===== config.mk =====
export PLATFORM = ihp-sg13g2
export DESIGN_NAME = servo_pwm_multi
export DESIGN_NICKNAME = d
export VERILOG_FILES = /design/src/rtl/servo_pwm_multi.sv
export SDC_FILE = /design/constraint.sdc
export NUM_CORES = 1
export LEC_CHECK = 0
export ABC_AREA = 1
export BUFFER_PORTS_ARGS = -buffer_cell sg13g2_buf_2
export CORE_MARGIN = 25
export CORE_UTILIZATION = 61
export CTS_BUF_LIST = sg13g2_buf_4 sg13g2_buf_8
export DETAILED_ROUTE_END_ITERATION = 7
export PLACE_DENSITY_LB_ADDON = 0.12
export SLEW_MARGIN = 20
export SYNTH_ARGS = -nofsm -noshare
export SYNTH_HDL_FRONTEND = slang
export SYNTH_SLANG_ARGS = --single-unit

===== constraint.sdc =====
create_clock -name i_Clk -period 2.31 [get_ports i_Clk]
set_clock_uncertainty 0.2 [all_clocks]
set_input_delay 0.3465 -clock i_Clk [delete_from_list [all_inputs] [get_ports i_Clk]]
set_output_delay 0.3465 -clock i_Clk [all_outputs]
set_load 0.01 [all_outputs]

===== src/rtl/servo_pwm_multi.sv =====
`default_nettype none
// ============================================================================
//  Module   : servo_pwm_multi
//  Purpose  : NUM_CH servo pulse generators sharing one free-running frame
//             counter. Widths are written through a single clamped write
//             port and applied only at frame boundaries, so pulses never
//             glitch.
//  Option   : define SERVO_SLEW_EN to limit each channel's width change to
//             STEP clocks per frame (ramp toward the target).
//  Revision : 1.0  initial release
// ============================================================================
module servo_pwm_multi #(
  parameter int NUM_CH      = 4,
  parameter int PERIOD      = 500000,
  parameter int CNT_W       = 20,
  parameter int MIN_WIDTH   = 17000,
  parameter int MAX_WIDTH   = 62000,
  parameter int RESET_WIDTH = 17000,
  parameter int STEP        = 500
) (
  input  logic              i_Clk,
  input  logic              i_Rst,
  input  logic              i_Wr_En,
  input  logic [3:0]        i_Wr_Ch,
  input  logic [CNT_W-1:0]  i_Wr_Width,
  output logic              o_Wr_Err,
  output logic [NUM_CH-1:0] o_Servo,
  output logic [NUM_CH-1:0] o_Busy,
  output logic              o_Frame_Start
);

  localparam logic [CNT_W-1:0] C_LAST  = CNT_W'(PERIOD - 1);
  localparam logic [CNT_W-1:0] C_MIN   = CNT_W'(MIN_WIDTH);
  localparam logic [CNT_W-1:0] C_MAX   = CNT_W'(MAX_WIDTH);
  localparam logic [CNT_W-1:0] C_RST_W = CNT_W'(RESET_WIDTH);
  localparam logic [4:0]       C_NCH   = 5'(NUM_CH);

  // Without the slew option the step is "unbounded", so every frame update
  // jumps straight to the target and STEP has no effect.
  localparam logic [CNT_W-1:0] C_STEP =
`ifdef SERVO_SLEW_EN
    CNT_W'(STEP);
`else
    {CNT_W{1'b1}};
`endif

  logic [CNT_W-1:0] cnt_q;
  logic             frame_q;
  logic             err_q;
  logic             w_frame_end;
  logic             w_wr_ok;
  logic [CNT_W-1:0] w_clamped;

  assign w_frame_end = (cnt_q == C_LAST);
  assign w_wr_ok     = i_Wr_En && ({1'b0, i_Wr_Ch} < C_NCH);

  // Clamp the full requested width into the safe servo range.
  always_comb begin
    w_clamped = i_Wr_Width;
    if (i_Wr_Width < C_MIN) begin
      w_clamped = C_MIN;
    end else if (i_Wr_Width > C_MAX) begin
      w_clamped = C_MAX;
    end
  end

  // Free-running frame counter plus the frame-start and write-error pulses.
  always_ff @(posedge i_Clk) begin
    if (i_Rst) begin
      cnt_q   <= '0;
      frame_q <= 1'b0;
      err_q   <= 1'b0;
    end else begin
      cnt_q   <= w_frame_end ? '0 : cnt_q + 1'b1;
      frame_q <= (cnt_q == '0);
      err_q   <= i_Wr_En && !w_wr_ok;
    end
  end

  assign o_Frame_Start = frame_q;
  assign o_Wr_Err      = err_q;

  generate
    for (genvar n = 0; n < NUM_CH; n++) begin : g_ch
      logic [CNT_W-1:0] target_q;
      logic [CNT_W-1:0] current_q;
      logic [CNT_W-1:0] current_d;
      logic             servo_q;
      logic             busy_q;

      // Next frame's width: move toward the target by at most C_STEP.
      always_comb begin
        current_d = target_q;
        if (target_q > current_q) begin
          if ((target_q - current_q) > C_STEP) begin
            current_d = current_q + C_STEP;
          end
        end else if (target_q < current_q) begin
          if ((current_q - target_q) > C_STEP) begin
            current_d = current_q - C_STEP;
          end
        end
      end

      // Target/current width registers and the registered pulse and busy flags.
      always_ff @(posedge i_Clk) begin
        if (i_Rst) begin
          target_q  <= C_RST_W;
          current_q <= C_RST_W;
          servo_q   <= 1'b0;
          busy_q    <= 1'b0;
        end else begin
          if (w_wr_ok && (i_Wr_Ch == 4'(n))) begin
            target_q <= w_clamped;
          end
          if (w_frame_end) begin
            current_q <= current_d;
          end
          servo_q <= (cnt_q < current_q);
          busy_q  <= (current_q != target_q);
        end
      end

      assign o_Servo[n] = servo_q;
      assign o_Busy[n]  = busy_q;
    end
  endgenerate

endmodule
`default_nettype wire


==> out/summary.json, run 1 <==
{
  "outcome": {
    "run_status": "finished with violations",
    "failed_checks": "fanout limit"
  },
  "power": {
    "p_leak_nw": 495,
    "report.power.total_mw": 6.27,
    "vdd_drop_max_mv": 5.36,
    "power_density_nw_per_um2": 350
  },
  "timing": {
    "tightest_slew_margin_relative_to_the_limit_pct": 74.5,
    "final_hold_viol_count": 0,
    "setup_slack_ns": 0.145,
    "fin_worst_hold_slack_ns": 0.0812,
    "fin_tns_setup_ns": 0,
    "drv_fanout": 1,
    "grt_setup_unrepaired": "false",
    "final_max_slew_viol_count": 0,
    "period_share_pct": 93.7,
    "timing_worst_slew_pin_value_ns": 0.639,
    "finalWorstPathRequiredPeriod_ns": 2.16,
    "setup_viol": 0,
    "timing.fmax_ghz": 0.462
  },
  "route": {
    "metal3WireLength_mm": 15.8,
    "drc_errors": 0,
    "routedLengthmetal2_mm": 15.2,
    "totalWireLength_mm": 33.1,
    "via_per_inst": 6.07,
    "vias": 7785,
    "drt.antenna.violating_nets": 0,
    "dr_wl_metal4_mm": 2.00,
    "wl_per_cell_um": 25.9,
    "drt_iter0_drc": 632,
    "first_drt_pass_iteration_count": 4
  },
  "clocking": {
    "cts_bufs_inserted": 49,
    "path_clk_slew_ns": 0.03,
    "clock-root-buffer": "sg13g2_buf_8",
    "h-tree-depth": 5,
    "insertion_delay_of_the_later_clocked_pin_in_the_worst_skew_pair_ns": 0.31,
    "cts.sinks": 158,
    "clock_tree.buffer_depth": 3,
    "clock_tree_from_tritoncts": "built"
  },
  "floorplan": {
    "die_width_um": 207,
    "ioPinCount": 37,
    "start_util_pct": 62.0,
    "num_rows": 41,
    "core_region_area_um2": 24300,
    "design.die.area_um2": 42800,
    "floorplan.tapcells": 0,
    "die-height_um": 207
  },
  "global_route": {
    "grt_antenna_before_repair": 0,
    "first_global_vias": 7654,
    "gr-total-overflow": 0,
    "groute.usage.overall_pct": 10.5,
    "grt_pass1_wl_mm": 51.3,
    "grt_max_degree": 17
  },
  "logic_synthesis": {
    "mappedNetlistArea_um2": 15000,
    "post_synth_main_area_contributors": "sg13g2_dfrbpq_1 52%, sg13g2_o21ai_1 9.3%, sg13g2_a21oi_1 8.2%",
    "seq_area_frac_synth_pct": 51.5,
    "synth_cells": 1009,
    "synth_seq_cells": 158,
    "syn_avg_cell_area_um2": 14.9,
    "yosysUniqueCellTypes": 28,
    "synth_warnings": 1,
    "synth_top_area_cell": "sg13g2_dfrbpq_1",
    "synthDominantCellAreaShare_pct": 51.5
  },
  "layout": {
    "fillers": 1114,
    "layout-drive-gt1-share_pct": 7.96,
    "area.sequential_um2": 7740,
    "final_nets": 1309,
    "syn2layout_area_growth_pct": 19.1,
    "num_antenna_cells": 0,
    "multiInputGateArea_um2": 5790,
    "finish.instance_area_um2": 17900
  },
  "worst_setup_path": {
    "critical_path.n_buffers_inverters": 1,
    "slowest_delay_ns": 0.28,
    "worst_ep_arrival_time_ns": 2.15,
    "crit_chain": "inv_8 -> nor3_2 -> nand4_1 -> nor3_2 -> nand4_1 -> nor3_2 -> nand3_1 -> nor3_2 -> nand2_2 -> nand2_2 -> nor2b_2",
    "cp_common_cell": "sg13g2_nor3_2",
    "timing.critical_path.fanout_max": 6,
    "cp_top_family": "simple AND/OR/NAND/NOR gates",
    "critPathRequiredTime_ns": 2.30,
    "timing.critical_path.from_type": "flop",
    "setup.worst_path.class": "reg2reg",
    "worstSetupEndpointType": "flop",
    "slowest_stage": "sg13g2_dfrbpq_1"
  },
  "hold_path": {
    "hold_path_class": "in2reg"
  },
  "placement": {
    "setup_slack_after_placement_ns": 0.186,
    "placed_area_um2": 16700,
    "port_buffers": 36,
    "place.gp.congestion": 0.540,
    "dp_hpwl_mm": 25.7
  },
  "job": {
    "max-cap-violations": 0
  }
}
## stage by stage
| stage | cells | util, % |
|---|---|---|
| floorplan | 1166 | - |
| global placement | 1227 | 68.8 |
| detailed placement | 1227 | 68.8 |
| CTS | 1279 | 73.7 |
| global route | 1282 | 73.8 |
| finish | 1282 | 73.8 |
## timing repair
item	CTS	global route
setup buffers	0	3
gates resized for setup	0	1
endpoints found under the hold margin	1	0
setup endpoints to repair	0	2
hold buffers	1	0
## sequential cells by signal (all words and copies together), names as in the netlist
register / cells
g_ch.current_d: 64
g_ch.current_q: 64
cnt_q: 20
g_ch.busy_q: 4
g_ch.servo_q: 4
o_Frame_Start: 1
o_Wr_Err: 1
## cell families after synthesis
group	after synthesis	share of synthesized area, %
xor gates and xnor gates	27	2.61
other	1	0.0483
AOI/OAI and AO/OA	367	23.1
and+or+nand+nor	222	12.8
DFF	158	51.5
buffers and inverters	234	9.93
## layer usage
layer | up-vias | share of wire, % | track usage [%]
Metal1 | 3954 | - | -
Metal2 | 3531 | 46 | 24.4
Metal3 | 289 | 48 | 18.0
Metal4 | 11 | 6.0 | 0.406
Metal5 | - | 0.30 | 0
## worst reg2reg max path: cells and delay by family (launching register included)
kind	cells	stage delay, ns
buffers and inverters	1	0.06
DFF	1	0.28
and+or+nand+nor	10	1.51
## placed cells by master (no fill, tap or decap), drive strengths merged, types with 33 or more instances in the layout
master / count
buf: 177
inv: 172
tiehi: 158
dfrbpq: 158
o21ai: 154
a21oi: 136
a22oi: 73
nor2: 66
nand2: 55
nor3: 33
## worst paths after layout
kind / slack, ns / depth (start not counted) / to / start
hold / removal: 0.08 / 3 / o_Wr_Err / i_Wr_Ch[3]
hold reg to reg: 0.11 / 1 / cnt_q[0] / cnt_q[0]
setup reg to reg: 0.15 / 11 / cnt_q[19] / cnt_q[3]
setup / recovery: 0.15 / 11 / cnt_q[19] / cnt_q[3]
## synth_stat cells (all sizes together)
| cell type | count |
|---|---|
| nand4 | 22 |
| inv | 170 |
| nor3 | 33 |
| and3 | 1 |
| a21oi | 136 |
| a22oi | 73 |
| nor4 | 13 |
| nor2b | 3 |
| nand3 | 17 |
| dfrbpq | 158 |
| and2 | 3 |
| buf | 64 |
| nor2 | 66 |
| xnor2 | 16 |
| o21ai | 154 |
| nand2b | 6 |
| nand2 | 55 |
| tiehi | 1 |
| and4 | 1 |
| nand3b | 2 |
| xor2 | 11 |
| a21o | 2 |
| a221oi | 2 |
## power by group
part | internal [mW] | switching (mW) | total (mW)
Sequential | 3.66 | 0.0201 | 3.68
Clock | 1.55 | 0.832 | 2.39
Combinational | 0.0664 | 0.140 | 0.206
Total | 5.28 | 0.992 | 6.27
## layout make-up
type	instances	share of cell area (%)
clock buffer	49	6.46
clock inverter	2	0.0608
inverter	170	5.31
multi-input combinational	616	32.3
sequential	158	43.2
tie	158	6.41
timing repair buffer	129	6.18
No activity file was read; power rests on OpenSTA's default activity.
==> inputs of run 2 (changes only) <==
--- a/config.mk
+++ b/config.mk
@@ -8,7 +8,7 @@
 export ABC_AREA = 1
 export BUFFER_PORTS_ARGS = -buffer_cell sg13g2_buf_2
 export CORE_MARGIN = 25
-export CORE_UTILIZATION = 61
+export CORE_UTILIZATION = 25
 export CTS_BUF_LIST = sg13g2_buf_4 sg13g2_buf_8
 export DETAILED_ROUTE_END_ITERATION = 7
 export PLACE_DENSITY_LB_ADDON = 0.12
==> constraint.sdc (replaced) <==
create_clock -name i_Clk -period 2.31 [get_ports i_Clk]
set_clock_uncertainty 0.2 [all_clocks]
set_input_delay 0.462 -clock i_Clk [delete_from_list [all_inputs] [get_ports i_Clk]]
set_output_delay 0.462 -clock i_Clk [all_outputs]
set_load 0.01 [all_outputs]
==> out/summary.json, run 2 (synthesis results as in run 1) <==
{
  "timing": {
    "finalWorstPathRequiredPeriod": {"value": 2.05, "unit": "ns", "change": "was 2.16 ns"},
    "timing_worst_slew_pin_value": {"value": 0.448, "unit": "ns", "change": "was 0.639 ns"},
    "grt_setup_unrepaired": {"value": "false", "change": "unchanged"},
    "final_hold_viol_count": {"value": 0, "change": "unchanged"},
    "tightest_slew_margin_relative_to_the_limit": {"value": 82.2, "unit": "%", "change": "was 74.5%"},
    "setup_viol": {"value": 0, "change": "unchanged"},
    "period_share": {"value": 88.9, "unit": "%", "change": "was 93.7%"},
    "fin_tns_setup": {"value": 0, "unit": "ns", "change": "unchanged"},
    "final_max_slew_viol_count": {"value": 0, "change": "unchanged"},
    "drv_fanout": {"value": 1, "change": "unchanged"},
    "timing.fmax": {"value": 0.487, "unit": "GHz", "change": "was 0.462 GHz"}
  },
  "route": {
    "routedLengthmetal2": {"value": 18.9, "unit": "mm", "change": "was 15.2 mm"},
    "dr_wl_metal4": {"value": 595, "unit": "um", "change": "was 2.00 mm"},
    "drt.antenna.violating_nets": {"value": 0, "change": "unchanged"},
    "vias": {"value": 7485, "change": "was 7785"},
    "totalWireLength": {"value": 39.1, "unit": "mm", "change": "was 33.1 mm"},
    "first_drt_pass_iteration_count": {"value": 4, "change": "unchanged"},
    "wl_per_cell": {"value": 30.2, "unit": "um", "change": "was 25.9 um"},
    "metal3WireLength": {"value": 19.7, "unit": "mm", "change": "was 15.8 mm"},
    "drc_errors": {"value": 0, "change": "unchanged"},
    "drt_iter0_drc": {"value": 386, "change": "was 632"},
    "via_per_inst": {"value": 5.77, "change": "was 6.07"}
  },
  "power": {
    "power_density": {"value": 351, "unit": "nW/um2", "change": "was 350 nW/um2"},
    "report.power.total": {"value": 6.31, "unit": "mW", "change": "was 6.27 mW"},
    "p_leak": {"value": 2620, "unit": "nW", "change": "was 495 nW"},
    "vdd_drop_max": {"value": 6.12, "unit": "mV", "change": "was 5.36 mV"}
  },
  "global_route": {
    "grt_max_degree": {"value": 17, "change": "unchanged"},
    "first_global_vias": {"value": 7837, "change": "was 7654"},
    "groute.usage.overall": {"value": 6.06, "unit": "%", "change": "was 10.5%"},
    "grt_antenna_before_repair": {"value": 0, "change": "unchanged"},
    "grt_pass1_wl": {"value": 57.3, "unit": "mm", "change": "was 51.3 mm"},
    "gr-total-overflow": {"value": 0, "change": "unchanged"}
  },
  "clocking": {
    "h-tree-depth": {"value": 5, "change": "unchanged"},
    "clock_tree.buffer_depth": {"value": 3, "change": "unchanged"},
    "clock_tree_from_tritoncts": {"value": "built", "change": "unchanged"},
    "path_clk_slew": {"value": 0.03, "unit": "ns", "change": "about the same"},
    "clock-root-buffer": {"value": "sg13g2_buf_8", "change": "unchanged"},
    "insertion_delay_of_the_later_clocked_pin_in_the_worst_skew_pair": {"value": 0.31, "unit": "ns", "change": "about the same"},
    "cts.sinks": {"value": 158, "change": "unchanged"},
    "cts_bufs_inserted": {"value": 49, "change": "unchanged"}
  },
  "hold_path": {
    "hold_path_class": {"value": "reg2reg", "change": "was in2reg"},
    "hold_depth": {"value": 1, "change": "was 3"},
    "hp-start": {"value": "cnt_q[0]", "change": "was i_Wr_Ch[3]"},
    "worstHoldEndpoint": {"value": "cnt_q[0]", "change": "was o_Wr_Err"}
  },
  "worst_setup_path": {
    "crit-reg2reg-launch": {"value": "cnt_q[3]", "change": "unchanged"},
    "crit_path_start": {"value": "cnt_q[3]", "change": "unchanged"},
    "timing.critical_path.from_type": {"value": "flop", "change": "unchanged"},
    "rr_endpoint": {"value": "cnt_q[19]", "change": "unchanged"},
    "rrSetupSlack": {"value": 0.26, "unit": "ns", "change": "was 0.15 ns"},
    "timing.critical_path.fanout_max": {"value": 6, "change": "unchanged"},
    "worstSetupEndpointType": {"value": "flop", "change": "unchanged"},
    "critPathRequiredTime": {"value": 2.30, "unit": "ns", "change": "about the same"},
    "worst_r2r_path_depth": {"value": 11, "change": "unchanged"},
    "setup.worst_path.class": {"value": "reg2reg", "change": "unchanged"},
    "worst_ep_arrival_time": {"value": 2.04, "unit": "ns", "change": "was 2.15 ns"}
  },
  "floorplan": {
    "core_region_area": {"value": 59100, "unit": "um2", "change": "was 24300 um2"},
    "start_util": {"value": 25.4, "unit": "%", "change": "was 62.0%"},
    "die_width": {"value": 295, "unit": "um", "change": "was 207 um"},
    "floorplan.tapcells": {"value": 0, "change": "unchanged"},
    "ioPinCount": {"value": 37, "change": "unchanged"},
    "die-height": {"value": 295, "unit": "um", "change": "was 207 um"},
    "design.die.area": {"value": 87100, "unit": "um2", "change": "was 42800 um2"},
    "num_rows": {"value": 64, "change": "was 41"}
  },
  "layout": {
    "syn2layout_area_growth": {"value": 19.7, "unit": "%", "change": "was 19.1%"},
    "num_antenna_cells": {"value": 0, "change": "unchanged"},
    "layout-drive-gt1-share": {"value": 8.64, "unit": "%", "change": "was 7.96%"},
    "layout.cells.most_common": {"value": "sg13g2_inv_1", "change": "unchanged"},
    "final_nets": {"value": 1324, "change": "was 1309"},
    "final_core_utilization": {"value": 30.4, "unit": "%", "change": "was 73.8%"},
    "most_frequent_cells_in_the_layout": {"value": "170 x sg13g2_inv_1, 158 x sg13g2_tiehi, 156 x sg13g2_dfrbpq_1, 154 x sg13g2_o21ai_1, 136 x sg13g2_a21oi_1", "change": "was 170 x sg13g2_inv_1, 158 x sg13g2_tiehi, 157 x sg13g2_dfrbpq_1, 154 x sg13g2_o21ai_1, 136 x sg13g2_a21oi_1"},
    "finish.instance_area": {"value": 18000, "unit": "um2", "change": "was 17900 um2"}
  },
  "job": {
    "max-cap-violations": {"value": 0, "change": "unchanged"}
  },
  "placement": {
    "place.gp.congestion": {"value": 0.509, "change": "was 0.540"},
    "placed_area": {"value": 16800, "unit": "um2", "change": "was 16700 um2"},
    "dp_hpwl": {"value": 31.5, "unit": "mm", "change": "was 25.7 mm"},
    "port_buffers": {"value": 36, "change": "unchanged"}
  },
  "outcome": {
    "run_status": {"value": "finished with violations", "change": "unchanged"},
    "failed_checks": {"value": "fanout limit", "change": "unchanged"}
  }
}
[run 2: cell types whose count changed in the layout (fill, tap and decap cells not counted), sizes merged]
cell         before  now
buf             177  193
dlygate4sd3       1    0
[run 2: per-layer routing]
layer	GRT usage, %	up-vias	part of all wire [%]
Metal2	13.1	3401	48
Metal4	0.0448	0	1.5
Metal3	11.2	88	50
Metal5	0	-	0
Metal1	-	3996	-
[run 2: power breakdown]
group          switching [mW]  internal [mW]  total [mW]
clock network           0.868           1.55        2.42
logic                   0.141         0.0682       0.209
registers              0.0209           3.66        3.68
total                    1.03           5.28        6.31
[run 2: cell type report]
type / count / area (um2)
Clock buffer: 49 / 1160
Sequential cell: 158 / 7740
Inverter: 170 / 951
Clock inverter: 2 / 10.9
Fill cell: 4064 / 41100
Timing Repair Buffer: 144 / 1190
Tie cell: 158 / 1150
Multi-Input combinational cell: 616 / 5790
[run 2: how the worst max path moves through the flow]
stage                                      end  slack (ns)  depth (start not counted)
after floorplan                      cnt_q[19]        0.46                         12
after global placement    g_ch[3].current_d[9]        0.15                         10
after detailed placement  g_ch[3].current_d[9]        0.18                         10
after CTS                            cnt_q[19]        0.18                         11
after global routing                 cnt_q[19]        0.05                         11
final                                cnt_q[19]        0.26                         11
[run 2: critical path: stages, from the launching register on]
cell and delay [ns]:
sg13g2_dfrbpq_2 0.24, sg13g2_inv_8 0.05, sg13g2_nor3_2 0.15, sg13g2_nand4_1 0.20, sg13g2_nor3_2 0.15, sg13g2_nand4_1 0.23
sg13g2_nor3_2 0.16, sg13g2_nand3_1 0.17, sg13g2_nor3_2 0.17, sg13g2_nand2_2 0.09, sg13g2_nand2_2 0.04, sg13g2_nor2b_2 0.09
[run 2: repair_timing]
action                                  in CTS  in global routing
setup buffers                                0                  4
gates resized for setup                      0                  2
endpoints found under the hold margin        0                  0
hold buffers                                 0                  0
endpoints found under the setup margin       0                  1
[run 2: through the flow]
step / hold WS [ns] / instances / setup WS, ns
CTS: 0.0847 / 1293 / 0.178
global route: 0.0899 / 1297 / 0.0504
finish: 0.102 / 1297 / 0.256
floorplan: 0.0720 / 1166 / 0.461
detailed placement: 0.0950 / 1242 / 0.177
global placement: 0.0975 / 1242 / 0.152
==> inputs of run 3 (changes only) <==
--- a/config.mk
+++ b/config.mk
@@ -7,8 +7,8 @@
 export LEC_CHECK = 0
 export ABC_AREA = 1
 export BUFFER_PORTS_ARGS = -buffer_cell sg13g2_buf_2
-export CORE_MARGIN = 25
-export CORE_UTILIZATION = 25
+export CORE_MARGIN = 30
+export CORE_UTILIZATION = 60
 export CTS_BUF_LIST = sg13g2_buf_4 sg13g2_buf_8
 export DETAILED_ROUTE_END_ITERATION = 7
 export PLACE_DENSITY_LB_ADDON = 0.12
==> out/summary.json, run 3 (synthesis results as in run 1) <==
{
  "outcome": {
    "run_status": {"value": "finished with violations", "change": "unchanged"},
    "failed_checks": {"value": "fanout limit", "change": "unchanged"}
  },
  "layout": {
    "multiInputGateArea": {"value": 5790, "unit": "um2", "change": "unchanged"},
    "fillers": {"value": 1165, "change": "was 4064"},
    "area.sequential": {"value": 7740, "unit": "um2", "change": "about the same"},
    "final_nets": {"value": 1299, "change": "was 1324"},
    "num_antenna_cells": {"value": 0, "change": "unchanged"},
    "syn2layout_area_growth": {"value": 18.3, "unit": "%", "change": "was 19.7%"},
    "most_frequent_cells_in_the_layout": {"value": "170 x sg13g2_inv_1, 158 x sg13g2_dfrbpq_1, 158 x sg13g2_tiehi, 154 x sg13g2_o21ai_1, 136 x sg13g2_a21oi_1", "change": "was 170 x sg13g2_inv_1, 158 x sg13g2_tiehi, 156 x sg13g2_dfrbpq_1, 154 x sg13g2_o21ai_1, 136 x sg13g2_a21oi_1"},
    "layout.cells.most_common": {"value": "sg13g2_inv_1", "change": "unchanged"},
    "layout-drive-gt1-share": {"value": 8.10, "unit": "%", "change": "was 8.64%"}
  },
  "power": {
    "power_density": {"value": 353, "unit": "nW/um2", "change": "was 351 nW/um2"},
    "p_leak": {"value": 510, "unit": "nW", "change": "was 2620 nW"},
    "report.power.total": {"value": 6.27, "unit": "mW", "change": "was 6.31 mW"},
    "vdd_drop_max": {"value": 2.83, "unit": "mV", "change": "was 6.12 mV"}
  },
  "placement": {
    "setup_slack_after_placement": {"value": 0.263, "unit": "ns", "change": "was 0.177 ns"},
    "port_buffers": {"value": 36, "change": "unchanged"},
    "dp_hpwl": {"value": 26.8, "unit": "mm", "change": "was 31.5 mm"},
    "place.gp.congestion": {"value": 0.541, "change": "was 0.509"}
  },
  "clocking": {
    "post-cts-setup-buffers": {"value": 0, "change": "unchanged"},
    "clock_tree_from_tritoncts": {"value": "built", "change": "unchanged"},
    "insertion_delay_of_the_later_clocked_pin_in_the_worst_skew_pair": {"value": 0.31, "unit": "ns", "change": "about the same"},
    "cts.sinks": {"value": 158, "change": "unchanged"},
    "path_clk_slew": {"value": 0.03, "unit": "ns", "change": "about the same"},
    "cts_resized": {"value": 0, "change": "unchanged"},
    "h-tree-depth": {"value": 5, "change": "unchanged"},
    "clock-root-buffer": {"value": "sg13g2_buf_8", "change": "unchanged"},
    "cts-hold-fix-buffers": {"value": 0, "change": "unchanged"},
    "clock_tree.buffer_depth": {"value": 3, "change": "unchanged"},
    "cts_bufs_inserted": {"value": 49, "change": "unchanged"}
  },
  "worst_setup_path": {
    "worst_ep_arrival_time": {"value": 2.08, "unit": "ns", "change": "was 2.04 ns"},
    "rrSetupSlack": {"value": 0.22, "unit": "ns", "change": "was 0.26 ns"},
    "critPathRequiredTime": {"value": 2.30, "unit": "ns", "change": "about the same"},
    "worstSetupEndpointType": {"value": "flop", "change": "unchanged"},
    "timing.critical_path.from_type": {"value": "flop", "change": "unchanged"},
    "crit-reg2reg-launch": {"value": "cnt_q[3]", "change": "unchanged"},
    "timing.critical_path.fanout_max": {"value": 6, "change": "unchanged"},
    "rr_endpoint": {"value": "cnt_q[19]", "change": "unchanged"},
    "setup.worst_path.class": {"value": "reg2reg", "change": "unchanged"},
    "worst_r2r_path_depth": {"value": 11, "change": "unchanged"}
  },
  "timing": {
    "setup_slack": {"value": 0.218, "unit": "ns", "change": "was 0.256 ns"},
    "final_max_slew_viol_count": {"value": 0, "change": "unchanged"},
    "timing_worst_slew_pin_value": {"value": 0.555, "unit": "ns", "change": "was 0.448 ns"},
    "setup_viol": {"value": 0, "change": "unchanged"},
    "final_hold_viol_count": {"value": 0, "change": "unchanged"},
    "drv_fanout": {"value": 1, "change": "unchanged"},
    "grt_setup_unrepaired": {"value": "false", "change": "unchanged"},
    "fin_tns_setup": {"value": 0, "unit": "ns", "change": "unchanged"},
    "timing.fmax": {"value": 0.478, "unit": "GHz", "change": "was 0.487 GHz"},
    "finalWorstPathRequiredPeriod": {"value": 2.09, "unit": "ns", "change": "was 2.05 ns"},
    "tightest_slew_margin_relative_to_the_limit": {"value": 77.9, "unit": "%", "change": "was 82.2%"},
    "period_share": {"value": 90.6, "unit": "%", "change": "was 88.9%"}
  },
  "floorplan": {
    "design.die.area": {"value": 47600, "unit": "um2", "change": "was 87100 um2"},
    "floorplan.tapcells": {"value": 0, "change": "unchanged"},
    "num_rows": {"value": 41, "change": "was 64"},
    "core_region_area": {"value": 24500, "unit": "um2", "change": "was 59100 um2"},
    "start_util": {"value": 61.4, "unit": "%", "change": "was 25.4%"},
    "ioPinCount": {"value": 37, "change": "unchanged"},
    "die_width": {"value": 218, "unit": "um", "change": "was 295 um"},
    "die-height": {"value": 218, "unit": "um", "change": "was 295 um"}
  },
  "global_route": {
    "groute.usage.overall": {"value": 9.43, "unit": "%", "change": "was 6.06%"},
    "first_global_vias": {"value": 7500, "change": "was 7837"},
    "grt_pass1_wl": {"value": 51.6, "unit": "mm", "change": "was 57.3 mm"},
    "grt_antenna_before_repair": {"value": 0, "change": "unchanged"},
    "grt_max_degree": {"value": 17, "change": "unchanged"},
    "gr-total-overflow": {"value": 0, "change": "unchanged"}
  },
  "route": {
    "vias": {"value": 7906, "change": "was 7485"},
    "totalWireLength": {"value": 34.2, "unit": "mm", "change": "was 39.1 mm"},
    "routed.top_layer": {"value": "Metal5", "change": "was Metal4"},
    "via_per_inst": {"value": 6.22, "change": "was 5.77"},
    "drc_errors": {"value": 0, "change": "unchanged"},
    "metal3WireLength": {"value": 16.1, "unit": "mm", "change": "was 19.7 mm"},
    "drt.antenna.violating_nets": {"value": 0, "change": "unchanged"},
    "dr_wl_metal4": {"value": 1.98, "unit": "mm", "change": "was 595 um"},
    "first_drt_pass_iteration_count": {"value": 4, "change": "unchanged"},
    "wl_per_cell": {"value": 26.9, "unit": "um", "change": "was 30.2 um"},
    "drt_iter0_drc": {"value": 378, "change": "was 386"},
    "routedLengthmetal2": {"value": 16.1, "unit": "mm", "change": "was 18.9 mm"}
  },
  "hold_path": {
    "hold_path_class": {"value": "reg2reg", "change": "unchanged"},
    "worstHoldEndpoint": {"value": "cnt_q[0]", "change": "unchanged"},
    "hold_depth": {"value": 1, "change": "unchanged"},
    "hp-start": {"value": "cnt_q[0]", "change": "unchanged"}
  },
  "job": {
    "max-cap-violations": {"value": 0, "change": "unchanged"}
  }
}
## run 3: cell count changes in the layout (fill, tap and decap cells not counted)
cell,delta
sg13g2_buf_1,-18
sg13g2_buf_2,-5
sg13g2_buf_4,-2
sg13g2_dfrbpq_1,+2
sg13g2_dfrbpq_2,-2
## run 3: worst max-delay path by stage
stage | from | endpoint | slack, ns | cells after the start
3_5_place_dp | i_Wr_Width[18] | g_ch[1].current_d[13] | 0.26 | 8
6_report | cnt_q[3] | cnt_q[19] | 0.22 | 11
3_3_place_gp | i_Wr_Width[18] | g_ch[1].current_d[13] | 0.31 | 8
5_1_grt | cnt_q[3] | cnt_q[19] | 0.07 | 11
2_1_floorplan | cnt_q[3] | cnt_q[19] | 0.46 | 12
4_1_cts | cnt_q[2] | cnt_q[19] | 0.25 | 11
## run 3: where the power goes
group	switching (mW)	total (mW)	internal (mW)
Clock	0.837	2.39	1.55
Combinational	0.139	0.204	0.0645
Sequential	0.0210	3.68	3.66
## run 3: critical path, stage by stage (launching register included)
cell and delay, ns:
sg13g2_dfrbpq_1 0.28, sg13g2_inv_8 0.06, sg13g2_nor3_2 0.15, sg13g2_nand4_1 0.21, sg13g2_nor3_2 0.16, sg13g2_nand4_1 0.21, sg13g2_nor3_2 0.16, sg13g2_nand3_1 0.17
sg13g2_nor3_2 0.16, sg13g2_nand2_2 0.09, sg13g2_nand2_2 0.04, sg13g2_nor2b_2 0.09
## run 3: routing by layer
layer | global-route usage [%] | vias to the layer above
Metal5 | 0 | -
Metal4 | 0.581 | 2
Metal3 | 15.8 | 323
Metal1 | - | 3946
Metal2 | 22.0 | 3635
## run 3: area by class of cell
type	count	area share, %
Clock inverter	2	0.0612
Timing Repair Buffer	119	5.55
Clock buffer	49	6.50
Multi-Input combinational cell	616	32.6
Inverter	170	5.35
Tie cell	158	6.45
Sequential cell	158	43.5
## run 3: stage by stage
step	hold WS [ns]	cell area, um2	util (%)	cells
after floorplan	0.0720	16200	-	1166
after global placement	0.0855	16600	67.9	1221
after detailed placement	0.0960	16600	67.9	1221
after CTS	0.0981	17800	72.7	1272
after global routing	0.0948	17800	72.7	1272
final	0.109	17800	72.7	1272
